`src/rtl/shift_pkg.sv`:
```
// rtl/shift_pkg.sv - shared constants, state encoding and pass-amount helpers for shift_sched
package shift_pkg;

  localparam int DATA_W = 32;

  localparam logic [1:0] SH_SLL  = 2'b00;
  localparam logic [1:0] SH_SRL  = 2'b01;
  localparam logic [1:0] SH_SRA  = 2'b10;
  localparam logic [1:0] SH_PASS = 2'b11;

  typedef enum logic [1:0] {
    ST_IDLE  = 2'd0,
    ST_PASS1 = 2'd1,
    ST_PASS2 = 2'd2,
    ST_DONE  = 2'd3
  } state_t;

  function automatic logic [4:0] pass1_sh(input logic [5:0] amt);
    return amt[5] ? 5'd31 : amt[4:0];
  endfunction

  // Pass 2 covers amt-31; amt=63 would need 32, but 62 already saturates every mode.
  function automatic logic [4:0] pass2_sh(input logic [5:0] amt);
    logic [5:0] rem;
    rem = amt - 6'd31;
    return rem[5] ? 5'd31 : rem[4:0];
  endfunction

endpackage

```
`src/rtl/shift_sched_shifter.sv`:
```
// rtl/shift_sched_shifter.sv - 32-bit combinational shifter, 5-bit amount, fill from in[31]
module shift_sched_shifter
  import shift_pkg::*;
(
  input  logic [DATA_W-1:0] in,
  input  logic [4:0]        sh,
  input  logic [1:0]        shift_con,
  output logic [DATA_W-1:0] out
);

  always_comb begin
    out = in;
    case (shift_con)
      SH_SLL:  out = in << sh;
      SH_SRL:  out = in >> sh;
      SH_SRA:  out = $signed(in) >>> sh;
      default: out = in;
    endcase
  end

endmodule

```
`src/rtl/shift_sched.sv`:
```
// rtl/shift_sched.sv - two-requester scheduler sharing one shifter over one or two passes
module shift_sched
  import shift_pkg::*;
#(
  parameter int AMT_W = 6,
  parameter bit RR_EN = 1'b1
) (
  input  logic                  clk,
  input  logic                  rst,
  input  logic [1:0]            req_valid,
  output logic [1:0]            req_ready,
  input  logic [2*DATA_W-1:0]   req_data,
  input  logic [2*AMT_W-1:0]    req_amt,
  input  logic [3:0]            req_con,
  output logic                  out_valid,
  input  logic                  out_ready,
  output logic [DATA_W-1:0]     out_data,
  output logic                  out_id,
  output logic                  busy
);

  state_t              state, state_nxt;
  logic [DATA_W-1:0]   data_q, work_q;
  logic [AMT_W-1:0]    amt_q;
  logic [1:0]          con_q;
  logic                id_q;
  logic                rr_last;

  logic                gnt_any, gnt_id;
  logic [DATA_W-1:0]   sh_in, sh_out;
  logic [4:0]          sh_amt;

  // rr_last names the requester served most recently; the other one wins a tie.
  always_comb begin
    gnt_any = |req_valid;
    if (&req_valid) gnt_id = RR_EN ? ~rr_last : 1'b0;
    else            gnt_id = req_valid[1];
  end

  assign req_ready = (state == ST_IDLE && gnt_any) ? (gnt_id ? 2'b10 : 2'b01) : 2'b00;

  // Pass 2 reuses the pass-1 result, whose bit 31 still carries the original sign.
  always_comb begin
    sh_in  = data_q;
    sh_amt = pass1_sh(amt_q);
    if (state == ST_PASS2) begin
      sh_in  = work_q;
      sh_amt = pass2_sh(amt_q);
    end
  end

  shift_sched_shifter u_shifter (
    .in        (sh_in),
    .sh        (sh_amt),
    .shift_con (con_q),
    .out       (sh_out)
  );

  always_comb begin
    state_nxt = state;
    case (state)
      ST_IDLE:  if (gnt_any) state_nxt = ST_PASS1;
      ST_PASS1: state_nxt = (amt_q[5] && con_q != SH_PASS) ? ST_PASS2 : ST_DONE;
      ST_PASS2: state_nxt = ST_DONE;
      ST_DONE:  if (out_ready) state_nxt = ST_IDLE;
      default:  state_nxt = ST_IDLE;
    endcase
  end

  always_ff @(posedge clk) begin
    if (rst) begin
      state   <= ST_IDLE;
      data_q  <= '0;
      work_q  <= '0;
      amt_q   <= '0;
      con_q   <= SH_SLL;
      id_q    <= 1'b0;
      rr_last <= 1'b1;
    end else begin
      state <= state_nxt;
      if (state == ST_IDLE && gnt_any) begin
        data_q  <= gnt_id ? req_data[63:32] : req_data[31:0];
        amt_q   <= gnt_id ? req_amt[11:6]   : req_amt[5:0];
        con_q   <= gnt_id ? req_con[3:2]    : req_con[1:0];
        id_q    <= gnt_id;
        rr_last <= gnt_id;
      end
      if (state == ST_PASS1 || state == ST_PASS2) work_q <= sh_out;
    end
  end

  assign out_valid = (state == ST_DONE);
  assign out_data  = work_q;
  assign out_id    = id_q;
  assign busy      = (state != ST_IDLE);

endmodule

```
`config.mk`:
```
export PLATFORM = asap7
export DESIGN_NAME = shift_sched
export DESIGN_NICKNAME = d
export VERILOG_FILES = /design/src/rtl/shift_pkg.sv /design/src/rtl/shift_sched_shifter.sv /design/src/rtl/shift_sched.sv
export SDC_FILE = /design/constraint.sdc
export NUM_CORES = 1
export LEC_CHECK = 0
export BUFFER_PORTS_ARGS = -buffer_cell BUFx2_ASAP7_75t_R
export CORE_MARGIN = 2
export CORE_UTILIZATION = 54
export CORNER = WC
export CTS_CLUSTER_DIAMETER = 50
export CTS_CLUSTER_SIZE = 10
export DETAILED_ROUTE_END_ITERATION = 8
export PLACE_DENSITY = 0.9
export SLEW_MARGIN = 20
export SYNTH_ARGS = -nofsm -noshare
export SYNTH_HDL_FRONTEND = slang
export SYNTH_HIERARCHICAL = 1
export SYNTH_MINIMUM_KEEP_SIZE = 0
export SYNTH_SLANG_ARGS = --single-unit
```
`constraint.sdc`:
```
# times in ps, capacitances in fF
create_clock -name clk -period 643 [get_ports clk]
set_input_delay 128.6 -clock clk [delete_from_list [all_inputs] [get_ports clk]]
set_output_delay 128.6 -clock clk [all_outputs]
set_load 2 [all_outputs]
```
**Word-level counts from Yosys, hierarchy flattened**

Cells that the tools add are included.

- Register bits: 76
- Bits in latches: 0
- RAM bits: 0
- Bits in read-only memories: 0
- Output and inout bits: 37
- Word-level logic and storage cells: 44
- Memories kept: 0

- $add $sub $neg: 1
- Multiply operators: 0
- Divide/modulo/power cells: 0
- $lt $le $gt $ge: 0
- Equality and inequality tests: 8
- Shifts and indexed selects: 3
- Mux-type cells: 15
- Bitwise logic cells: 1
- Reduce and logical (&&, ||, !) cells: 9

Operator list:

| cell | number |
|---|---|
| 32-bit one-hot mux with 3 select lines | 1 |
| 32-bit two-way mux | 2 |
| 32-bit by 5-bit << shifter with 32-bit output | 1 |
| 32-bit by 5-bit >> shifter with 32-bit output | 1 |
| 32-bit by 5-bit >>> shifter with 32-bit output | 1 |
| 5-bit two-way mux | 3 |
| 2-bit two-way mux | 5 |
| 2-bit one-hot mux with 4 select lines | 1 |
| 2-bit equality test, second input constant | 3 |
| 6-bit two-way mux | 1 |
| 6-bit by 5-bit subtractor with 6-bit output, second input constant | 1 |
| 2-bit by 1-bit equality test with 1-bit output, second input constant | 2 |
| 2-bit zero test | 2 |
| 2-bit inequality test, second input constant | 2 |
| 2-bit AND reduction | 2 |
| 1-bit logical AND | 2 |
| 1-bit two-way mux | 2 |
| 2-bit by 1-bit inequality test with 1-bit output, second input constant | 1 |
| 2-bit nonzero test | 1 |
| 2-bit OR reduction | 1 |
| 1-bit logical OR | 1 |
| 1-bit inverter | 1 |

**Logic depth before layout (Yosys ltp)**

Gate-level depths: netlist of the first run.

- Depth after elaboration: 5
- Mapped depth: 18
- Mapped depth without buffers: 14

**By module**

Netlist of the first run, hierarchy kept.

By module, submodules not included:

| module | instances | cells an instance | area each (sq um) |
|---|---|---|---|
| shift_sched_shifter | 1 | 638 | 66.543 |
| shift_sched | 1 | 478 | 61.003 |

**Least setup slack after synthesis of the first run**

Ideal clock, no wire load.

- Path type: reg2reg
- From: register amt_q[1]
- To: register work_q[28], in the netlist out_data[28]
- Arrival: 688.5 ps
- Data required time: 634.1 ps
- Slack: -54.4 ps
- Cell stages (with the launch flop): 16
- Clock period less this slack: 697.4 ps
- Cells stage by stage: DFFHQNx1 -> NOR3x1 -> AND4x1 -> AO21x1 -> AOI22x1 -> INVx2 -> AND2x2 -> BUFx2 -> AO22x1 -> AO32x1 -> AO21x1 -> AO221x1 -> INVx1 -> NOR2x1 -> AO21x1 -> AND2x2

- Cells in the longest elaborated chain, start to end: 5

Ends and longest elaborated chain:

| what | line | RTL |
|---|---|---|
| start, declared | shift_sched.sv:24 | `logic [AMT_W-1:0] amt_q;` |
| start signal, assigned | shift_sched.sv:83 | `amt_q <= gnt_id ? req_amt[11:6] : req_amt[5:0];` |
| 6-bit by 5-bit subtractor with 6-bit output * | shift_pkg.sv:25 | `rem = amt - 6'd31;` |
| 5-bit two-way mux * | shift_pkg.sv:26 | `return rem[5] ? 5'd31 : rem[4:0];` |
| 5-bit two-way mux * | shift_sched.sv:46 | `if (state == ST_PASS2) begin` |
| named net sh_amt[2] | shift_sched.sv:31 | `logic [4:0] sh_amt;` |
| 32-bit by 5-bit >>> shifter with 32-bit output (tied with other cells) | shift_sched_shifter.sv:16 | `SH_SRA: out = $signed(in) >>> sh;` |
| 32-bit one-hot mux with 3 select lines * | shift_sched_shifter.sv:13 | `case (shift_con)` |
| named net sh_out[28] | shift_sched.sv:30 | `logic [DATA_W-1:0] sh_in, sh_out;` |
| end signal, assigned | shift_sched.sv:88 | `if (state == ST_PASS1 \|\| state == ST_PASS2) work_q <= sh_out;` |
| end, declared | shift_sched.sv:23 | `logic [DATA_W-1:0] data_q, work_q;` |

The timed path passes the listed nets; every way through them passes the cells marked *.
A chain may end at the register's enable or synchronous reset.

**Worst setup path after layout of the first run**

- From: register state[0]
- To: register work_q[15], in the netlist out_data[15]

- Cells in the longest elaborated chain, start to end: 4

Ends and longest elaborated chain:

| what | line | RTL |
|---|---|---|
| start, declared | shift_sched.sv:22 | `state_t state, state_nxt;` |
| start signal, assigned | shift_sched.sv:80 | `state <= state_nxt;` |
| 2-bit equality test * | shift_sched.sv:46 |  |
| 5-bit two-way mux * | shift_sched.sv:46 |  |
| named net sh_amt[1] | shift_sched.sv:31 |  |
| 32-bit by 5-bit >>> shifter with 32-bit output (tied with other cells) | shift_sched_shifter.sv:16 |  |
| 32-bit one-hot mux with 3 select lines * | shift_sched_shifter.sv:13 |  |
| named net sh_out[15] | shift_sched.sv:30 |  |

Marks and branches as above.

==> results of run 1 <==
[critical path, delay by kind of cell, from the launching register on]
family          cells  cell delay, ps
compound gates      6             268
simple gates        3             142
flops               1             117
buf+inv             3             140
[worst max path at each step]
stage                          startpoint                         to  slack (ps)  cells after the start
floorplan           amt_q[0]$_SDFFE_PP0P_  out_data[28]$_SDFFE_PP0P_         -38                     16
global placement    state[1]$_SDFFE_PP0P_  out_data[30]$_SDFFE_PP0P_         -50                     12
detailed placement  state[1]$_SDFFE_PP0P_  out_data[30]$_SDFFE_PP0P_         -54                     12
CTS                 amt_q[0]$_SDFFE_PP0P_  out_data[30]$_SDFFE_PP0P_         -35                     13
global route        amt_q[0]$_SDFFE_PP0P_  out_data[28]$_SDFFE_PP0P_         -60                     16
finish              state[0]$_SDFFE_PP0P_  out_data[15]$_SDFFE_PP0P_         -60                     12
[final cells by class]
type | count | area share, %
Multi-Input combinational cell | 784 | 58.71
Sequential cell | 76 | 14.39
Clock buffer | 12 | 1.239
Timing Repair Buffer | 344 | 19.63
Inverter | 125 | 3.643
Clock inverter | 4 | 0.2649
Tap cell | 112 | 2.119
[power by group through the flow]
| stage | registers (W) | logic (W) | clock network [W] |
|---|---|---|---|
| after detailed placement | 0.000149 | 0.000480 | 0 |
| after global placement | 0.000149 | 0.000475 | 0 |
| after CTS | 0.000144 | 0.000520 | 0.0000936 |
| after floorplan | 0.000148 | 0.000386 | 0 |
| final | 0.000145 | 0.000554 | 0.0000950 |
| after global routing | 0.000146 | 0.000558 | 0.0000972 |
[Yosys cell counts (4+ instances only)]
cell / number / area [µm²]
AO21x1: 54 / 4.724
AO32x1: 9 / 1.050
OA211x2: 85 / 9.914
INVx1: 122 / 5.336
BUFx3: 9 / 0.7873
AOI21x1: 12 / 1.400
AO221x1: 17 / 2.479
OR2x2: 8 / 0.6998
OAI21x1: 32 / 3.732
DFFHQNx1: 76 / 22.16
OR4x1: 14 / 1.429
AND4x1: 8 / 0.8165
AOI211x1: 9 / 1.575
OA22x2: 6 / 0.8748
AOI22x1: 6 / 0.8748
OR3x1: 80 / 6.998
BUFx2: 110 / 8.019
NOR2x1: 26 / 2.274
NAND2x1: 80 / 6.998
NAND3x1: 5 / 0.8019
NOR3x1: 4 / 0.6415
AND3x1: 17 / 1.487
AO22x1: 60 / 7.873
OAI22x1: 7 / 1.021
AND2x2: 25 / 2.187
OA222x2: 4 / 0.6998
OA33x2: 13 / 1.895
BUFx6f: 8 / 1.166
AO222x2: 40 / 6.998
OA21x2: 108 / 11.02
AND2x4: 38 / 5.540
[layer usage]
layer	up-vias	GRT usage [%]
M1	4583	-
M2	6792	27.24
M3	2000	28.14
M4	432	6.822
M5	36	4.783
M6	6	0.09834
M7	-	0.3811
[flip-flops by register name (all words and copies together) (netlist names)]
| signal | flops |
|---|---|
| amt_q | 6 |
| state | 2 |
| con_q | 2 |
| data_q | 32 |
| rr_last | 1 |
| out_data | 32 |
| out_id | 1 |
[cell families after synthesis]
| kind of cell | after synthesis | share of synthesized area, % |
|---|---|---|
| AOI/OAI and AO/OA | 472 | 45.69 |
| and+or+nand+nor | 307 | 23.61 |
| buffers and inverters | 257 | 12.83 |
| DFF | 76 | 17.38 |
| xor gates and xnor gates | 4 | 0.5030 |
[placed cells by master (no fill, tap or decap), drive strengths merged, types with 4 or more instances in the layout]
master  instances
OA211          85
OR4            14
NOR2           26
DFFHQN         76
AND2           63
AO32            9
OA222           4
OA22            6
AO21           54
OA21          108
AOI22           6
AO22           61
OR2             8
OR3            80
OAI21          32
NOR3            4
OAI22           7
AO222          40
AND3           17
NAND2          80
BUF           356
AND4            8
OA33           13
INV           129
AOI21          13
AO221          17
NAND3           5
AOI211          9
[timing repair]
item | in CTS | in global routing
pin swaps | 65 | 30
resized for setup | 108 | 20
gates cloned | 9 | 0
setup buffers | 25 | 10
setup endpoints to repair | 34 | 32
[metrics by stage]
| step | instances | worst slack [ps] |
|---|---|---|
| 6_report | 1457 | -59.71 |
| 5_1_grt | 1457 | -60.02 |
| 4_1_cts | 1445 | -34.97 |
| 3_5_place_dp | 1396 | -53.53 |
| 3_3_place_gp | 1396 | -50.22 |
| 2_1_floorplan | 1116 | -37.83 |
==> results_dict.tcl, run 1 <==
set metrics [dict create \
    status "finished, violations left" \
    failed_checks "setup timing" \
    synth_cell_types 43 \
    holdBufCountCts 0 \
    die_width_um 19.37 \
    placedInstanceArea_um2 144.0 \
    p_leak_nw 2024 \
    critPathMaxStageDelay_ps 118 \
    r2r_start "state[0]$_SDFFE_PP0P_" \
    fin_skew_ps 9.261 \
    postLayoutCoreUtil_pct 66.69 \
    final_nets 1425 \
    seq_area_um2 22.18 \
    grt_pass1_vias 11700 \
    p_seq_share_pct 18.3 \
    power_w 0.0007944 \
    firstDrtPassIters 4 \
    cts.root.buffer_cell "BUFx4" \
    yosysSeqAreaShare_pct 17.38 \
    postRouteAntennaNets 0 \
    first_iter_violations 559 \
    fill_cells 821 \
    dp.final_hpwl_mm 3.278 \
    initial_core_util_pct 55.20 \
    reg2reg_to "out_data[15]$_SDFFE_PP0P_" \
    ys_seq_elements 76 \
    crit_path_end_kind "register" \
    setup_viol 32 \
    p_sw_share_pct 42.44 \
    hold_depth 2 \
    r2r_cells 12 \
    rsz0062_at_grt "true" \
    top_layer "M7" \
    synthToLayoutAreaGrowth_pct 20.82 \
    power_switching_w 0.0003371 \
    fin_crit_ps 702.7 \
    grt_max_degree 43 \
    path_cells "BUFx2 > AND3x1 > AND3x1 > AOI21x1 > BUFx3 > AND2x4 > BUFx3 > AO22x1 > OA33x2 > OA211x2 > AOI221x1 > OA211x2" \
    p_per_area_nw_per_um2 5155 \
    finalHoldViolCount 0 \
    clock-sinks 76 \
    grt_pass1_wl_mm 6.525 \
    drv_slew 0 \
    antenna_cells 0 \
    async_reset_ff_share_pct 0 \
    io_pins 122 \
    yosys_most_used_dff "DFFHQNx1" \
    core-area_um2 231.1 \
    m2Wirelength_mm 1.188 \
    p_int_w 0.0004553 \
    min_from "rst" \
    numCtsBuffers 9 \
    syn_area_um2 127.5 \
    finalSetupTns_ps -1203 \
    grtUsageTotal_pct 13.79 \
    portBuffers 121 \
    grt_overflow 0 \
    slew_headroom_pct 38.24 \
    hold_path.class "in -> reg" \
    min_to "rr_last$_SDFFE_PP1P_" \
    path_clk_slew_ps 42 \
    vias_per_cell 9.505 \
    multiInputGateArea_um2 90.47 \
    die_area_um2 375.1 \
    wl_per_cell_um 3.246 \
    syn-instance-count 1116 \
    syn_nets 1201 \
    combPwrFrac_pct 69.8 \
    worst_pin_slew_ps 197.6 \
    cts_max_level 3 \
    num_rows 56 \
    wl_mm 4.730 \
    fin_hold_ws_ps 73.34 \
    postLayoutCellArea_um2 154.1 \
    cp_slowest_cell "DFFHQNx1" \
    die_h_um 19.37 \
    clock.fmax_mhz 1423 \
    critPathKind "reg -> reg" \
    setup_slack_ps -59.71 \
    critPathMaxFanout 29 \
    syn_avg_cell_area_um2 0.1143 \
    startpoint_type "register" \
    ir_drop_mv 2.296 \
    place_congestion 0.7502 \
    wl_m3_mm 2.166 \
    drc 0 \
    clockBufferDepth 2 \
    required_ps 720 \
    arrival_ps 779 \
    dr_wl_m4_um 959 \
    clock_latency_ps 100 \
    period_share_pct 109.3 \
    vias 13850 \
    cts_tree "done" \
    drive_gt1_share_pct 55.61 \
    ys_warn_count 33 \
    p_clk_share_pct 12.0 \
    cap_viol_max_count 0 \
    rrSetupSlack_ps -60 \
]
Note: power is estimated with default switching activity, not from simulation.
==> run 2: changes to the inputs <==
--- a/config.mk
+++ b/config.mk
@@ -6,13 +6,14 @@
 export NUM_CORES = 1
 export LEC_CHECK = 0
 export BUFFER_PORTS_ARGS = -buffer_cell BUFx2_ASAP7_75t_R
+export CORE_ASPECT_RATIO = 0.7
 export CORE_MARGIN = 2
-export CORE_UTILIZATION = 54
+export CORE_UTILIZATION = 60
 export CORNER = WC
 export CTS_CLUSTER_DIAMETER = 50
 export CTS_CLUSTER_SIZE = 10
 export DETAILED_ROUTE_END_ITERATION = 8
-export PLACE_DENSITY = 0.9
+export PLACE_DENSITY = 0.94
 export SLEW_MARGIN = 20
 export SYNTH_ARGS = -nofsm -noshare
 export SYNTH_HDL_FRONTEND = slang
==> constraint.sdc (replaced) <==
# times in ps, capacitances in fF
create_clock -name clk -period 700 [get_ports clk]
set_input_delay 140 -clock clk [delete_from_list [all_inputs] [get_ports clk]]
set_output_delay 140 -clock clk [all_outputs]
set_load 2 [all_outputs]
==> results_dict.tcl, run 2 (synthesis results as in run 1) <==
set metrics [dict create \
    numCtsBuffers 9 \
    mostFrequentLayoutCells "BUFx2 (163), INVx1 (119), OA21x2 (108)" \
    clock-sinks 76 \
    firstDrtPassIters 4 \
    p_leak_nw 1652 \
    power_w 0.0006181 \
    rrSetupSlack_ps 9 \
    cap_viol_max_count 0 \
    grt_pass1_vias 10480 \
    clock_latency_ps 96 \
    postLayoutCoreUtil_pct 66.02 \
    num_rows 44 \
    final_common_cell "BUFx2" \
    postLayoutCellArea_um2 136.0 \
    die_h_um 16.20 \
    arrival_ps 765 \
    io_pins 122 \
    status "completed" \
    cts_max_level 3 \
    grt_pass1_wl_mm 5.747 \
    vias_per_cell 9.872 \
    vias 12560 \
    r2r_cells 12 \
    die_width_um 21.43 \
    drv_slew 0 \
    clockBufferDepth 2 \
    initial_core_util_pct 61.94 \
    drc 0 \
    wl_mm 3.969 \
    fill_cells 886 \
    path_clk_slew_ps 41 \
    required_ps 774 \
    finalSetupTns_ps 0 \
    crit_path_end_kind "register" \
    synthToLayoutAreaGrowth_pct 6.595 \
    cts_tree "done" \
    first_iter_violations 529 \
    fin_skew_ps 7.888 \
    clock.fmax_mhz 1447 \
    antenna_cells 0 \
    core-area_um2 205.9 \
    period_share_pct 98.75 \
    die_area_um2 347.1 \
    drive_gt1_share_pct 46.62 \
    setup_slack_ps 8.763 \
    postRouteAntennaNets 0 \
    worstSetupStartpoint "amt_q[1]$_SDFFE_PP0P_" \
    grt_max_degree 44 \
    dp.final_hpwl_mm 3.078 \
    critPathMaxFanout 29 \
    crit_path_end "out_data[3]$_SDFFE_PP0P_" \
    portBuffers 121 \
    grt_overflow 0 \
    worst_pin_slew_ps 235.8 \
    r2r_start "amt_q[1]$_SDFFE_PP0P_" \
    final_nets 1265 \
    p_per_area_nw_per_um2 4546 \
    startpoint_type "register" \
    fin_crit_ps 691.2 \
    setup_viol 0 \
    reg2reg_to "out_data[3]$_SDFFE_PP0P_" \
    place_congestion 0.7418 \
    cts.root.buffer_cell "BUFx4" \
    wl_per_cell_um 3.120 \
    grtUsageTotal_pct 12.90 \
    critPathKind "reg -> reg" \
    place_worst_setup_slack_ps 8.392 \
    slew_headroom_pct 26.31 \
    hold_path.class "in -> reg" \
    placedInstanceArea_um2 133.3 \
    finalHoldViolCount 0 \
    holdBufCountCts 0 \
    ir_drop_mv 1.619 \
]
[run 2: cell count changes in the layout (fill, tap and decap cells not counted), sizes merged]
cell and change:
BUF -162, AOI21 -1, INV +2
[run 2: through the flow]
stage                     cells  hold slack (ps)
after detailed placement   1250            122.8
final                      1272            85.36
after global routing       1272            79.35
after CTS                  1265            84.14
after global placement     1250            123.3
after floorplan            1116            125.3
[run 2: how the worst min path moves through the flow]
stage	slack, ps	from	endpoint	cells past startpoint
floorplan	125	con_q[0]$_SDFFE_PP0P_	state[0]$_SDFFE_PP0P_	3
global placement	123	out_id$_SDFFE_PP0P_	out_id$_SDFFE_PP0P_	3
detailed placement	123	out_id$_SDFFE_PP0P_	out_id$_SDFFE_PP0P_	3
CTS	84	rst	rr_last$_SDFFE_PP1P_	2
global route	79	rst	rr_last$_SDFFE_PP1P_	2
finish	85	rst	rr_last$_SDFFE_PP1P_	2
[run 2: repair_timing]
action / in CTS / in global routing
setup buffers: 0 / 7
endpoints found under the setup margin: 0 / 17
gates resized for setup: 0 / 17
[run 2: per-layer routing]
layer | vias to the layer above | track usage [%] | wire length [µm]
M1 | 4260 | - | -
M2 | 6211 | 27.75 | 1089
M3 | 1744 | 22.95 | 1654
M4 | 299 | 8.658 | 951
M5 | 43 | 3.407 | 214
M6 | 0 | 1.084 | 58
M7 | - | 0 | 0
[run 2: layout make-up]
type / count / area (µm²) / share of cell area, %
multi-input combinational: 783 / 89.45 / 65.79
sequential: 76 / 22.18 / 16.31
timing repair buffer: 185 / 14.77 / 10.86
inverter: 125 / 5.584 / 4.107
tap: 88 / 2.566 / 1.887
clock buffer: 9 / 0.9185 / 0.6756
clock inverter: 6 / 0.4957 / 0.3646
[run 2: where the power goes]
group | switching [W] | internal (W)
sequential | 0.00000841 | 0.000124
combinational | 0.000228 | 0.000194
clock | 0.0000394 | 0.0000215
[run 2: critical path, stage by stage (launching register included)]
cell      delay, ps
DFFHQNx1         94
BUFx2            46
XNOR2x2          57
AND3x1           28
AOI21x1          33
INVx1            33
AND2x2           82
BUFx2            61
AO22x1           48
OR3x1            57
AO32x1           60
OAI21x1          16
OA211x2          44
